### src/rtl/gpio_input_debouncer_if.sv
// GPIO conditioning bus: raw pad levels and bypass in, debounced level and edge pulses out.
interface gpio_input_debouncer_if #(
  parameter int GPIO_WIDTH = 3
);
  logic [GPIO_WIDTH-1:0] raw_input;
  logic [GPIO_WIDTH-1:0] bypass;
  logic [GPIO_WIDTH-1:0] stable_output;
  logic [GPIO_WIDTH-1:0] rise_pulse;
  logic [GPIO_WIDTH-1:0] fall_pulse;

  modport master (
    output raw_input, bypass,
    input  stable_output, rise_pulse, fall_pulse
  );

  modport slave (
    input  raw_input, bypass,
    output stable_output, rise_pulse, fall_pulse
  );
endinterface

### src/rtl/gpio_input_debouncer.sv
// Per-pin 2-flop synchronizer + saturating stability filter for GPIO inputs.
// Optional rise/fall pulse registers enabled by `define GPIO_DEBOUNCE_EDGE_EN.
module gpio_input_debouncer_lane #(
  parameter int DEBOUNCE_CYCLES = 120000
) (
  input  logic clock,
  input  logic reset,
  input  logic raw,
  input  logic bypass,
  output logic stable,
  output logic rise,
  output logic fall
);
  localparam int CW = $clog2(DEBOUNCE_CYCLES + 1);
  localparam logic [CW-1:0] LAST = CW'(DEBOUNCE_CYCLES - 1);

  logic          sync0, sync1, stable_q;
  logic [CW-1:0] count;
  logic          accept;

  // Bypass accepts any difference immediately; otherwise wait for a full stable run.
  assign accept = (sync1 != stable_q) && (bypass || (count == LAST));

  always_ff @(posedge clock) begin
    if (reset) begin
      sync0    <= 1'b0;
      sync1    <= 1'b0;
      stable_q <= 1'b0;
      count    <= '0;
    end else begin
      sync0 <= raw;
      sync1 <= sync0;
      if (bypass || (sync1 == stable_q) || (count == LAST))
        count <= '0;
      else
        count <= count + 1'b1;
      if (accept)
        stable_q <= sync1;
    end
  end

  assign stable = stable_q;

`ifdef GPIO_DEBOUNCE_EDGE_EN
  logic rise_q, fall_q;

  always_ff @(posedge clock) begin
    if (reset) begin
      rise_q <= 1'b0;
      fall_q <= 1'b0;
    end else begin
      rise_q <= accept &  sync1;
      fall_q <= accept & ~sync1;
    end
  end

  assign rise = rise_q;
  assign fall = fall_q;
`else
  assign rise = 1'b0;
  assign fall = 1'b0;
`endif
endmodule

module gpio_input_debouncer #(
  parameter int GPIO_WIDTH      = 3,
  parameter int DEBOUNCE_CYCLES = 120000
) (
  input  logic                  clock,
  input  logic                  reset,
  gpio_input_debouncer_if.slave gpio
);
  logic [GPIO_WIDTH-1:0] stable_w, rise_w, fall_w;

  for (genvar i = 0; i < GPIO_WIDTH; i++) begin : g_lane
    gpio_input_debouncer_lane #(
      .DEBOUNCE_CYCLES(DEBOUNCE_CYCLES)
    ) u_lane (
      .clock  (clock),
      .reset  (reset),
      .raw    (gpio.raw_input[i]),
      .bypass (gpio.bypass[i]),
      .stable (stable_w[i]),
      .rise   (rise_w[i]),
      .fall   (fall_w[i])
    );
  end

  assign gpio.stable_output = stable_w;
  assign gpio.rise_pulse    = rise_w;
  assign gpio.fall_pulse    = fall_w;
endmodule

### src/flat_wrapper.sv
// flat-port wrapper written by rule: the top's interface ports become plain ports
module gpio_input_debouncer_flat 
#(
  parameter int GPIO_WIDTH      = 3,
  parameter int DEBOUNCE_CYCLES = 120000
)
  (clock, reset, gpio_raw_input, gpio_bypass, gpio_stable_output, gpio_rise_pulse, gpio_fall_pulse);
  gpio_input_debouncer_if #(.GPIO_WIDTH(GPIO_WIDTH)) gpio_i ();
  input  logic clock;
  input  logic reset;
  input wire logic [$bits(gpio_i.raw_input)-1:0] gpio_raw_input;
  input wire logic [$bits(gpio_i.bypass)-1:0] gpio_bypass;
  output wire logic [$bits(gpio_i.stable_output)-1:0] gpio_stable_output;
  output wire logic [$bits(gpio_i.rise_pulse)-1:0] gpio_rise_pulse;
  output wire logic [$bits(gpio_i.fall_pulse)-1:0] gpio_fall_pulse;
  assign gpio_i.raw_input = gpio_raw_input;
  assign gpio_i.bypass = gpio_bypass;
  assign gpio_stable_output = gpio_i.stable_output;
  assign gpio_rise_pulse = gpio_i.rise_pulse;
  assign gpio_fall_pulse = gpio_i.fall_pulse;
  gpio_input_debouncer #(.GPIO_WIDTH(GPIO_WIDTH), .DEBOUNCE_CYCLES(DEBOUNCE_CYCLES)) u_core (.clock(clock), .reset(reset), .gpio(gpio_i));
endmodule
### config.mk
export PLATFORM = ihp-sg13g2
export DESIGN_NAME = gpio_input_debouncer_flat
export DESIGN_NICKNAME = d
export VERILOG_FILES = /design/src/rtl/gpio_input_debouncer_if.sv /design/src/rtl/gpio_input_debouncer.sv /design/src/flat_wrapper.sv
export SDC_FILE = /design/constraint.sdc
export NUM_CORES = 1
export LEC_CHECK = 0
export BUFFER_PORTS_ARGS = -buffer_cell sg13g2_buf_4
export CELL_PAD_IN_SITES_DETAIL_PLACEMENT = 0
export CELL_PAD_IN_SITES_GLOBAL_PLACEMENT = 2
export CORE_UTILIZATION = 38
export DETAILED_ROUTE_END_ITERATION = 12
export PLACE_DENSITY_LB_ADDON = 0.1
export SYNTH_ARGS = -nofsm -noshare
export SYNTH_HDL_FRONTEND = slang
export SYNTH_HIERARCHICAL = 1
export SYNTH_SLANG_ARGS = --single-unit
export TNS_END_PERCENT = 50
### constraint.sdc
create_clock -name clock -period 1.7 [get_ports clock]
set_input_delay 0.255 -clock clock [delete_from_list [all_inputs] [get_ports clock]]
set_output_delay 0.255 -clock clock [all_outputs]
set_load 0.05 [all_outputs]
==> Word-level counts from Yosys, hierarchy flattened <==
Cells that the tools add are included.
{ "word_totals": {"regBits": 60, "in_bits": 8, "output_inout_bits": 9, "elab_cells": 39} }
{ "classes": {"addsub": 3, "n_eq_ne": 9, "reduce_logical": 15} }
{ "ops": {"columns": ["op", "count"], "rows": [
  ["$add 17x1->17 const B", 3],
  ["$eq 17x17->1 const B", 3],
  ["$logic_or 1x1->1", 9],
  ["$reduce_or 2->1", 3],
  ["$eq 1x1->1", 3],
  ["$logic_and 1x1->1", 3],
  ["$ne 1x1->1", 3]
]} }

==> Logic depth before layout (Yosys ltp) <==
Gate-level depths: netlist of the first run.
{ "logic_depth": {"depth_word": 4, "mapped_depth": 6, "depth_no_buf": 4} }

==> Hierarchy <==
The synthesis of the first run kept the hierarchy.
{ "modules_own_cells": {"columns": ["module", "n_inst", "cells_each", "area_per_inst_um2", "seq_area_each_um2"], "rows": [
  ["gpio_input_debouncer_lane", 3, 109, 1861.6, 979.8]
]} }

==> Worst setup path before layout of the first run <==
Ideal clock, no wire load.
{ "synth_path": {"path_type": "reg2reg", "start": "register u_core.g_lane[0].u_lane.count[1]", "end": "register u_core.g_lane[0].u_lane.count[13]", "setup_ns": 0.119, "arrival_ns": 0.913, "required_ns": 1.581, "slack_ns": 0.667, "path_stages_with_launch": 7, "period_less_slack_ns": 1.033, "path_cell_list": "dfrbpq_1 > and4_2 > nand4_1 > o21ai_1 > buf_4 > buf_8 > nor2_1"} }
{ "synth_between": {"elab_chain_len": 3, "elab_cells_between_ends": 4, "cone_classes": "1 x add/sub; 1 x eq/ne; 2 x reduce/logical"} }
{ "synth_rtl": {"columns": ["item", "line", "rtl"], "rows": [
  ["start: declaration", "gpio_input_debouncer.sv:18", "logic [CW-1:0] count;"],
  ["start signal: assignment", "gpio_input_debouncer.sv:36", "count <= count + 1'b1;"],
  ["branches (longest 3 deep; another with $add 17x1->17)", null, null]
]} }
Parallel ways; which one is timed is not known.
A chain may end at the register's enable or synchronous reset.

==> Final worst setup path of the first run <==
{ "layout_path": {"start": "register u_core.g_lane[2].u_lane.count[1]", "end": "register u_core.g_lane[2].u_lane.count[9]"} }
{ "layout_between": {"elab_chain_len": 3, "elab_cells_between_ends": 4, "cone_classes": "1 x add/sub; 1 x eq/ne; 2 x reduce/logical"} }
{ "layout_rtl": {"columns": ["item", "line"], "rows": [
  ["start: declaration", "gpio_input_debouncer.sv:18"],
  ["start signal: assignment", "gpio_input_debouncer.sv:36"],
  ["branches (longest 3 deep; another with $add 17x1->17)", null]
]} }
Parallel ways; which one is timed is not known.

==> run summary, run 1 <==
H-tree levels = 4
Starting Density = 39.40%
Nets = 417
1st-iter DRT viols = 92
Placeable Area = 14,170 sq um
Hold Crit Depth = 2
Sink Count = 60
setup violators final = 0
fmax = 729.2 MHz
post-synthesis sequential area ratio = 52.63%
Well Taps = 0
max-cap violation count = 0
clock-pin slew on the worst setup and hold paths = 0.03 ns
Detailed Route WL = 7.644 mm
Hold Fails Final Rpt = 0
n_diodes = 0
Cell Chain, Critical Path = and4_2 > nand4_1 > o21ai_1 > buf_1 > nor2_1
Hold Crit Class = in2reg
wl on Metal2 = 4.157 mm
CTS Buf Count = 17
PD cells = 482.7 nW/um^2
DRT antenna net count = 0
final period utilization = 80.67%
R2R setup slack = 0.33 ns
Mapped Area = 5585 sq um
DRC viols = 0
Max Root-Sink Buffers = 2
arrival time worst endpoint = 1.58 ns
Metal3 Routed Length = 3.469 mm
gpl congestion = 0.4499
leakage power = 0.5007 uW
Die Area = 24,410 sq um
initial antenna violation count = 0
row count = 31
failing checks = max-fanout violations
worst relative slew slack = 83.69%
max-fanout violation count = 1
crit-path max FO = 8
Final Slew Violations = 0
RSZ-0062 raised after global routing = false
DPL Wire Length = 5.665 mm
CTS root buffer = buf_4
post-cts resize count = 0
endpoint class of the critical path = flip-flop
number of hold buffers added after CTS = 0
clock tree from TritonCTS = done
delay-heaviest family, CP = simple AND/OR/NAND/NOR gates
Filler Cells Inserted = 865
setup repair bufs after CTS = 0
total vias in the final route = 2,141
r2r worst-path depth = 5
drt pass-1 iters = 4
total chip power = 3117 uW
status = complete, but fails checks
largest net degree at the start of global routing = 17
crit start category = flip-flop
warnings from Yosys = 7
reg2reg start = u_core/g_lane[2].u_lane/count[1]$_SDFF_PP0_
CP required = 1.91 ns
maximum vdd drop = 4916 uV
synthesized area per cell = 17.08 sq um
synth unique cells = 23
Vias/cell = 5.209
r2r endpoint = u_core/g_lane[2].u_lane/count[9]$_SDFF_PP0_
Hold Crit Endpoint = u_core/g_lane[1].u_lane/sync0$_SDFF_PP0_
Total GRT Usage = 4.803%
die span in x = 156.2 um
IO Count = 17
Synth Instances = 327
setup TNS = 0 ns
kind of critical path = reg2reg
Worst Hold Launch = gpio_raw_input[1]
gr ovfl total = 0
die height = 156.2 um
minimum clock period = 1.371 ns
share of layout cells above drive strength 1 = 8.029%
Port Buf Inserts = 10
Metal4 WL = 17 um
Fin Clk Skew = 0.002063 ns
slowest cell delay on critical path = 0.30 ns
Buf/Inv on CP = 1
Tightest Pin Transition = 0.4089 ns
first-pass GRT wire length = 13.04 mm
WL per Instance = 18.60 um
Clock Latency Late Sink = 0.33 ns
number of global-route vias before repair = 2,208
Crit-path slowest cell = o21ai_1
Synth Register Bits = 60
synthesis-to-layout area growth = 15.63%
## worst reg2reg max path, stage delays in order (launching register included)
cell	delay [ns]
dfrbpq_1	0.22
and4_2	0.25
nand4_1	0.18
o21ai_1	0.30
buf_1	0.23
nor2_1	0.07
## worst max-delay path by stage
stage / startpoint / slack, ns / end / cells after the start
global route: u_core/g_lane[2].u_lane/count[0]$_SDFF_PP0_ / 0.13 / u_core/g_lane[2].u_lane/count[9]$_SDFF_PP0_ / 5
CTS: u_core/g_lane[2].u_lane/count[1]$_SDFF_PP0_ / 0.27 / u_core/g_lane[2].u_lane/count[3]$_SDFF_PP0_ / 5
global placement: u_core/g_lane[2].u_lane/count[1]$_SDFF_PP0_ / 0.29 / u_core/g_lane[2].u_lane/count[1]$_SDFF_PP0_ / 5
floorplan: u_core/g_lane[0].u_lane/count[1]$_SDFF_PP0_ / 0.67 / u_core/g_lane[0].u_lane/count[13]$_SDFF_PP0_ / 6
detailed placement: u_core/g_lane[2].u_lane/count[1]$_SDFF_PP0_ / 0.27 / u_core/g_lane[2].u_lane/count[3]$_SDFF_PP0_ / 5
finish: u_core/g_lane[2].u_lane/count[1]$_SDFF_PP0_ / 0.33 / u_core/g_lane[2].u_lane/count[9]$_SDFF_PP0_ / 5
## per-stage QoR
step / area [sq um] / cells / utilization, % / setup WS, ns / hold slack (ns)
floorplan: 6020 / 387 / - / 0.6674 / 0.2432
global placement: 6044 / 390 / 42.64 / 0.2929 / 0.2504
detailed placement: 6044 / 390 / 42.64 / 0.2746 / 0.2528
CTS: 6457 / 411 / 45.56 / 0.2672 / 0.05991
global route: 6457 / 411 / 45.56 / 0.1341 / 0.04365
finish: 6457 / 411 / 45.56 / 0.3286 / 0.07199
## where the power goes
group	total (uW)	switching (uW)	internal, uW
sequential	1930	5.55	1920
clock	1120	402	715
combinational	71.3	50.9	20.3
total	3120	459	2660
## state kept, by name, indices dropped and copies added, names as in the netlist
signal	cells
u_core/g_lane.u_lane/sync1	3
u_core/g_lane.u_lane/count	51
u_core/g_lane.u_lane/sync0	3
u_core/g_lane.u_lane/stable	3
## Yosys cell counts (all sizes together)
master   n  area [sq um]
nor4    12         130.6
and2     6         54.43
nand4   21         228.6
tielo    3         21.77
a21oi    6         54.43
tiehi    3         21.77
and3     3         38.10
or4      3         48.99
nand2   18         130.6
inv     21         114.3
nor2b   12         108.9
xnor2   36         522.5
nand3   12         108.9
dfrbpq  60          2939
and4     3         48.99
nor2    51         370.1
buf     18         201.4
nor3    15         136.1
o21ai    6         54.43
xor2    12         174.2
or3      6         76.20
## layout by cell type, fill, tap and decap left out, drive strengths merged
cell type,synthesis,routed
tielo,3,6
nand4,21,21
nand3,12,12
xor2,12,12
nor2,51,51
and4,3,3
buf,18,38
tiehi,3,60
o21ai,6,6
nand2,18,18
xnor2,36,36
or3,6,6
nor4,12,12
or4,3,3
inv,21,25
nor2b,12,12
dfrbpq,60,60
and2,6,6
nor3,15,15
and3,3,3
a21oi,6,6
## routing by layer
metal   global-route usage (%)  part of all wire (%)
Metal5                       0                     0
Metal4                       0                  0.22
Metal2                   11.87                    54
Metal3                   7.772                    45
## cell type report
class	count	area, sq um	area share, %
clock buffer	17	391.9	6.069
clock inverter	4	21.77	0.3372
inverter	21	114.3	1.770
multi-input combinational	222	2286	35.40
sequential	60	2939	45.52
tie	66	479.0	7.418
timing repair buffer	21	225.0	3.484
## kinds of logic (layout without fill, tap and decap cells)
group | after synthesis | in the layout | synth area share, %
XOR/XNOR | 48 | 48 | 12.48
flip-flops | 60 | 60 | 52.63
other | 6 | 66 | 0.7797
buffers and inverters | 39 | 63 | 5.653
AND/OR/NAND/NOR | 162 | 162 | 26.51
AO/OA/AOI/OAI | 12 | 12 | 1.949
(Power assumes the default switching activity.)
==> run 2: changes to the inputs <==
Clock period 1.7 ns to 1.3 ns, I/O delays scaled along.
==> run summary, run 2 (synthesis results as in run 1) <==
IO Count = 17 (unchanged)
GRT Metal2 Usage = 11.67% (-0.21 points)
minimum clock period = 1.176 ns (-0.1959 ns)
DRC viols = 0 (unchanged)
setup violators final = 0 (unchanged)
Hold Crit Depth = 3 (+1)
crit-path max FO = 8 (unchanged)
CTS root buffer = buf_4
H-tree levels = 4 (unchanged)
Nets = 439 (+5.3%)
CP required = 1.51 ns (-0.40 ns)
leakage power = 0.4908 uW (-2.0%)
Placeable Area = 14,170 sq um (unchanged)
synthesis-to-layout area growth = 19.33%
failing checks = max-fanout violations
WL per Instance = 17.84 um (-4.1%)
CTS Buf Count = 17 (unchanged)
Well Taps = 0 (unchanged)
area of the multi-input gates = 2286 sq um (unchanged)
Filler Cells Inserted = 861 (-0.46%)
crit start category = flip-flop
status = complete, but fails checks
Reg area = 2939 sq um (unchanged)
gpl congestion = 0.4510 (+0.24%)
Final Slew Violations = 0 (unchanged)
setup TNS = 0 ns (unchanged)
final period utilization = 90.42% (+9.8 points)
total vias in the final route = 2,212 (+3.3%)
fmax = 850.7 MHz (+17%)
delay-heaviest family, CP = simple AND/OR/NAND/NOR gates
maximum vdd drop = 7837 uV (+59%)
clock tree from TritonCTS = done
Max Root-Sink Buffers = 2 (unchanged)
first-pass GRT wire length = 13.17 mm (+0.99%)
global-route Metal4 utilization = 0% (unchanged)
endpoint class of the critical path = flip-flop
initial antenna violation count = 0 (unchanged)
max-cap violation count = 0 (unchanged)
Buf/Inv on CP = 2 (+1)
reg2reg start = u_core/g_lane[2].u_lane/count[1]$_SDFF_PP0_
Final Cell Area = 6664 sq um (+3.2%)
number of global-route vias before repair = 2,322 (+5.2%)
placed insts = 407 (+4.4%)
row count = 31 (unchanged)
DPL Wire Length = 5.843 mm (+3.1%)
1st-iter DRT viols = 114 (+24%)
total chip power = 4082 uW (+31%)
share of layout cells above drive strength 1 = 9.469% (+1.4 points)
Hold Crit Class = in2reg
Starting Density = 39.40% (unchanged)
arrival time worst endpoint = 1.39 ns (-0.19 ns)
n_diodes = 0 (unchanged)
max-fanout violation count = 1 (unchanged)
Metal3 usage = 7.946% (+0.17 points)
Crit-path slowest cell = and4_2
Die Area = 24,410 sq um (unchanged)
Detailed Route WL = 7.723 mm (+1.0%)
die span in x = 156.2 um (unchanged)
Top cell by count, worst path = buf_2
Total GRT Usage = 4.807% (about the same)
Cell Chain, Critical Path = and4_2 > nand4_1 > o21ai_1 > buf_2 > buf_2 > nor2_1
Fin Clk Skew = 0.001534 ns (-0.0005296 ns)
Clock Latency Late Sink = 0.33 ns (about the same)
r2r endpoint = u_core/g_lane[2].u_lane/count[1]$_SDFF_PP0_
Post-DP Area = 6183 sq um (+2.3%)
DRT antenna net count = 0 (unchanged)
slowest cell delay on critical path = 0.25 ns (-0.05 ns)
r2r worst-path depth = 6 (+1)
Layout Utilization = 47.02% (+1.5 points)
die height = 156.2 um (unchanged)
Hold Crit Endpoint = u_core/g_lane[1].u_lane/count[5]$_SDFF_PP0_
largest net degree at the start of global routing = 17 (unchanged)
clock-pin slew on the worst setup and hold paths = 0.03 ns (about the same)
Hold Fails Final Rpt = 0 (unchanged)
Port Buf Inserts = 10 (unchanged)
global route hottest layer = Metal2
Tightest Pin Transition = 0.2303 ns (-0.1786 ns)
drt pass-1 iters = 5 (+1)
max reg flops = 51 (unchanged)
Vias/cell = 5.109 (-1.9%)
Sink Count = 60 (unchanged)
kind of critical path = reg2reg
PD cells = 612.5 nW/um^2 (+27%)
non-filler instance count after layout = 433 (+5.4%)
worst relative slew slack = 90.81% (+7.1 points)
gr ovfl total = 0 (unchanged)
Worst Hold Launch = gpio_bypass[1]
most frequent cells in the layout = 60 x dfrbpq_1, 60 x tiehi, 51 x nor2_1
R2R setup slack = 0.12 ns (-0.20 ns)
largest register by flop count = u_core/g_lane.u_lane/count
RSZ-0062 raised after global routing = false
==> run 2: routing by layer <==
layer | routed length (um) | share of wire [%]
Metal2 | 4187 | 54
Metal5 | 0 | 0
Metal3 | 3478 | 45
Metal4 | 57 | 0.74
==> run 2: cell type report <==
class / count / area share (%)
inverter: 21 / 1.715
clock inverter: 4 / 0.3267
multi-input combinational: 222 / 34.30
timing repair buffer: 43 / 6.480
clock buffer: 17 / 5.881
tie: 66 / 7.188
sequential: 60 / 44.11
==> run 2: worst register-to-register path: cells and delay by family (launching register included) <==
| kind | cells | stage delay [ns] |
|---|---|---|
| flip-flops | 1 | 0.22 |
| AO/OA/AOI/OAI | 1 | 0.12 |
| buffers and inverters | 2 | 0.28 |
| AND/OR/NAND/NOR | 3 | 0.44 |
==> run 2: worst max-delay path by stage <==
stage / startpoint / end / depth (start not counted)
2_1_floorplan: u_core/g_lane[0].u_lane/count[1]$_SDFF_PP0_ / u_core/g_lane[0].u_lane/count[13]$_SDFF_PP0_ / 6
3_3_place_gp: u_core/g_lane[0].u_lane/count[1]$_SDFF_PP0_ / u_core/g_lane[0].u_lane/count[12]$_SDFF_PP0_ / 5
3_5_place_dp: u_core/g_lane[0].u_lane/count[1]$_SDFF_PP0_ / u_core/g_lane[0].u_lane/count[10]$_SDFF_PP0_ / 5
4_1_cts: u_core/g_lane[0].u_lane/count[1]$_SDFF_PP0_ / u_core/g_lane[0].u_lane/count[10]$_SDFF_PP0_ / 5
5_1_grt: u_core/g_lane[2].u_lane/count[1]$_SDFF_PP0_ / u_core/g_lane[2].u_lane/count[1]$_SDFF_PP0_ / 6
6_report: u_core/g_lane[2].u_lane/count[1]$_SDFF_PP0_ / u_core/g_lane[2].u_lane/count[1]$_SDFF_PP0_ / 6
==> run 2: metrics by stage <==
| step | hold WS, ns | worst slack (ns) |
|---|---|---|
| detailed placement | 0.2518 | 0.05966 |
| global placement | 0.2501 | 0.1140 |
| global route | 0.06932 | 0.01425 |
| CTS | 0.003306 | 0.04735 |
| finish | 0.08175 | 0.1245 |
| floorplan | 0.2432 | 0.2674 |
==> run 2: repair_timing <==
item | in CTS | in global routing
gates resized for setup | 0 | 2
setup buffers | 0 | 2
endpoints found under the setup margin | 0 | 15
hold endpoints to repair | 0 | 3
hold buffers | 0 | 3
==> run 2: report_power, final <==
part	switching [uW]	internal (uW)
combinational	70.6	34.5
sequential	5.12	2510
clock	523	934
==> run 3: changes to the inputs <==
Clock period 1.3 ns to 1.4 ns, I/O delays scaled along.
==> run summary, run 3 (synthesis results as in run 1) <==
clock tree from TritonCTS = done
row count = 31 (unchanged)
die span in x = 156.2 um (unchanged)
Setup crit start = u_core/g_lane[0].u_lane/count[2]$_SDFF_PP0_
failing checks = max-fanout violations
Metal3 usage = 8.178% (+0.23 points)
max reg flops = 51 (unchanged)
IO Count = 17 (unchanged)
Well Taps = 0 (unchanged)
crit start category = flip-flop
Port Buf Inserts = 10 (unchanged)
R2R setup slack = 0.21 ns (+0.09 ns)
most frequent cells in the layout = 60 x dfrbpq_1, 60 x tiehi, 51 x nor2_1
leakage power = 0.4955 uW (+0.96%)
Post-DP Area = 6153 sq um (-0.50%)
Hold Crit Class = in2reg
gpl congestion = 0.4491 (-0.42%)
CP Depth = 6 (unchanged)
Total GRT Usage = 4.934% (+0.13 points)
Crit-path slowest cell = and4_2
Sink Count = 60 (unchanged)
gr ovfl total = 0 (unchanged)
1st-iter DRT viols = 109 (-4.4%)
first-pass GRT wire length = 13.46 mm (+2.2%)
slowest cell delay on critical path = 0.23 ns (-0.02 ns)
Tightest Pin Transition = 0.3546 ns (+0.1242 ns)
endpoint class of the critical path = flip-flop
Layout Utilization = 46.45% (-0.56 points)
H-tree levels = 4 (unchanged)
max-fanout violation count = 1 (unchanged)
largest net degree at the start of global routing = 17 (unchanged)
Clock Latency Late Sink = 0.33 ns (about the same)
DRC viols = 0 (unchanged)
Detailed Route WL = 7.883 mm (+2.1%)
WL per Instance = 18.68 um (+4.7%)
Fin Clk Skew = 0.003069 ns (+0.001535 ns)
RSZ-0062 raised after global routing = false
clock-pin slew on the worst setup and hold paths = 0.03 ns (about the same)
CP required = 1.61 ns (+0.10 ns)
r2r endpoint = u_core/g_lane[0].u_lane/count[0]$_SDFF_PP0_
max-cap violation count = 0 (unchanged)
setup violators final = 0 (unchanged)
total vias in the final route = 2,233 (+0.95%)
share of layout cells above drive strength 1 = 9.005% (-0.46 points)
DRT antenna net count = 0 (unchanged)
Final Cell Area = 6584 sq um (-1.2%)
Max Root-Sink Buffers = 2 (unchanged)
drt pass-1 iters = 3 (-2)
Nets = 428 (-2.5%)
Vias/cell = 5.291 (+3.6%)
number of global-route vias before repair = 2,306 (-0.69%)
GRT Metal2 Usage = 11.95% (+0.28 points)
reg2reg start = u_core/g_lane[0].u_lane/count[2]$_SDFF_PP0_
minimum clock period = 1.189 ns (+0.01361 ns)
n_diodes = 0 (unchanged)
largest register by flop count = u_core/g_lane.u_lane/count
kind of critical path = reg2reg
CTS root buffer = buf_4
Die Area = 24,410 sq um (unchanged)
CTS Buf Count = 17 (unchanged)
delay-heaviest family, CP = simple AND/OR/NAND/NOR gates
Placeable Area = 14,170 sq um (unchanged)
Hold Fails Final Rpt = 0 (unchanged)
arrival time worst endpoint = 1.40 ns (about the same)
setup TNS = 0 ns (unchanged)
CP Capture Point = u_core/g_lane[0].u_lane/count[0]$_SDFF_PP0_
initial antenna violation count = 0 (unchanged)
crit-path max FO = 8 (unchanged)
fmax = 840.9 MHz (-1.1%)
PD cells = 576.2 nW/um^2 (-5.9%)
r2r worst-path depth = 6 (unchanged)
worst relative slew slack = 85.86% (-5.0 points)
Starting Density = 39.40% (unchanged)
DPL Wire Length = 5.819 mm (-0.41%)
synthesis-to-layout area growth = 17.90%
final period utilization = 84.94% (-5.5 points)
Buf/Inv on CP = 2 (unchanged)
global-route Metal4 utilization = 0% (unchanged)
maximum vdd drop = 9800 uV (+25%)
status = complete, but fails checks
Cell Chain, Critical Path = and4_2 > nand4_1 > o21ai_1 > buf_1 > buf_8 > nor2_1
Final Slew Violations = 0 (unchanged)
global route hottest layer = Metal2
die height = 156.2 um (unchanged)
[run 3: layer usage]
layer   share of wire (%)  wire length (um)
Metal2                 54              4251
Metal3                 46              3603
Metal4               0.34                27
Metal5                  0                 0
[run 3: layout make-up]
class / instances / area [sq um]
Inverter: 21 / 114.3
Multi-Input combinational cell: 222 / 2286
Timing Repair Buffer: 32 / 352.0
Clock buffer: 17 / 391.9
Clock inverter: 4 / 21.77
Tie cell: 66 / 479.0
Sequential cell: 60 / 2939
Fill cell: 859 / 7590
[run 3: worst reg2reg max path, stage delays in order, from the launching register on]
cell and delay, ns:
dfrbpq_1 0.21, and4_2 0.23, nand4_1 0.18, o21ai_1 0.13, buf_1 0.17, buf_8 0.12, nor2_1 0.04
[run 3: metrics by stage]
| stage | std cells | total power, uW | setup slack (ns) | hold WS (ns) |
|---|---|---|---|---|
| 4_1_cts | 421 | 3836 | 0.1266 | 0.01635 |
| 5_1_grt | 422 | 3938 | 0.008434 | 0.0008566 |
| 3_5_place_dp | 400 | 2454 | 0.1432 | 0.2515 |
| 2_1_floorplan | 387 | 2429 | 0.3674 | 0.2432 |
| 6_report | 422 | 3794 | 0.2109 | 0.03160 |
| 3_3_place_gp | 400 | 2454 | 0.1415 | 0.2473 |
[run 3: how the worst min path moves through the flow]
stage,start,endpoint,slack [ns],cells past startpoint
2_1_floorplan,u_core/g_lane[0].u_lane/sync0$_SDFF_PP0_,u_core/g_lane[0].u_lane/sync1$_SDFF_PP0_,0.24,1
3_3_place_gp,u_core/g_lane[2].u_lane/sync0$_SDFF_PP0_,u_core/g_lane[2].u_lane/sync1$_SDFF_PP0_,0.25,1
3_5_place_dp,u_core/g_lane[2].u_lane/sync0$_SDFF_PP0_,u_core/g_lane[2].u_lane/sync1$_SDFF_PP0_,0.25,1
4_1_cts,gpio_raw_input[1],u_core/g_lane[1].u_lane/sync0$_SDFF_PP0_,0.02,2
5_1_grt,gpio_raw_input[2],u_core/g_lane[2].u_lane/sync0$_SDFF_PP0_,0.0009,2
6_report,gpio_raw_input[2],u_core/g_lane[2].u_lane/sync0$_SDFF_PP0_,0.03,2
[run 3: where the power goes]
part | internal [uW] | switching, uW
sequential | 2330 | 5.92
combinational | 29.9 | 64.3
clock | 868 | 491
[run 3: repair_timing]
item | 4_1_cts | 5_1_grt
setup buffers | 0 | 0
endpoints found under the setup margin | 0 | 8
gates resized for setup | 0 | 1
hold endpoints to repair | 0 | 1
hold buffers | 0 | 1
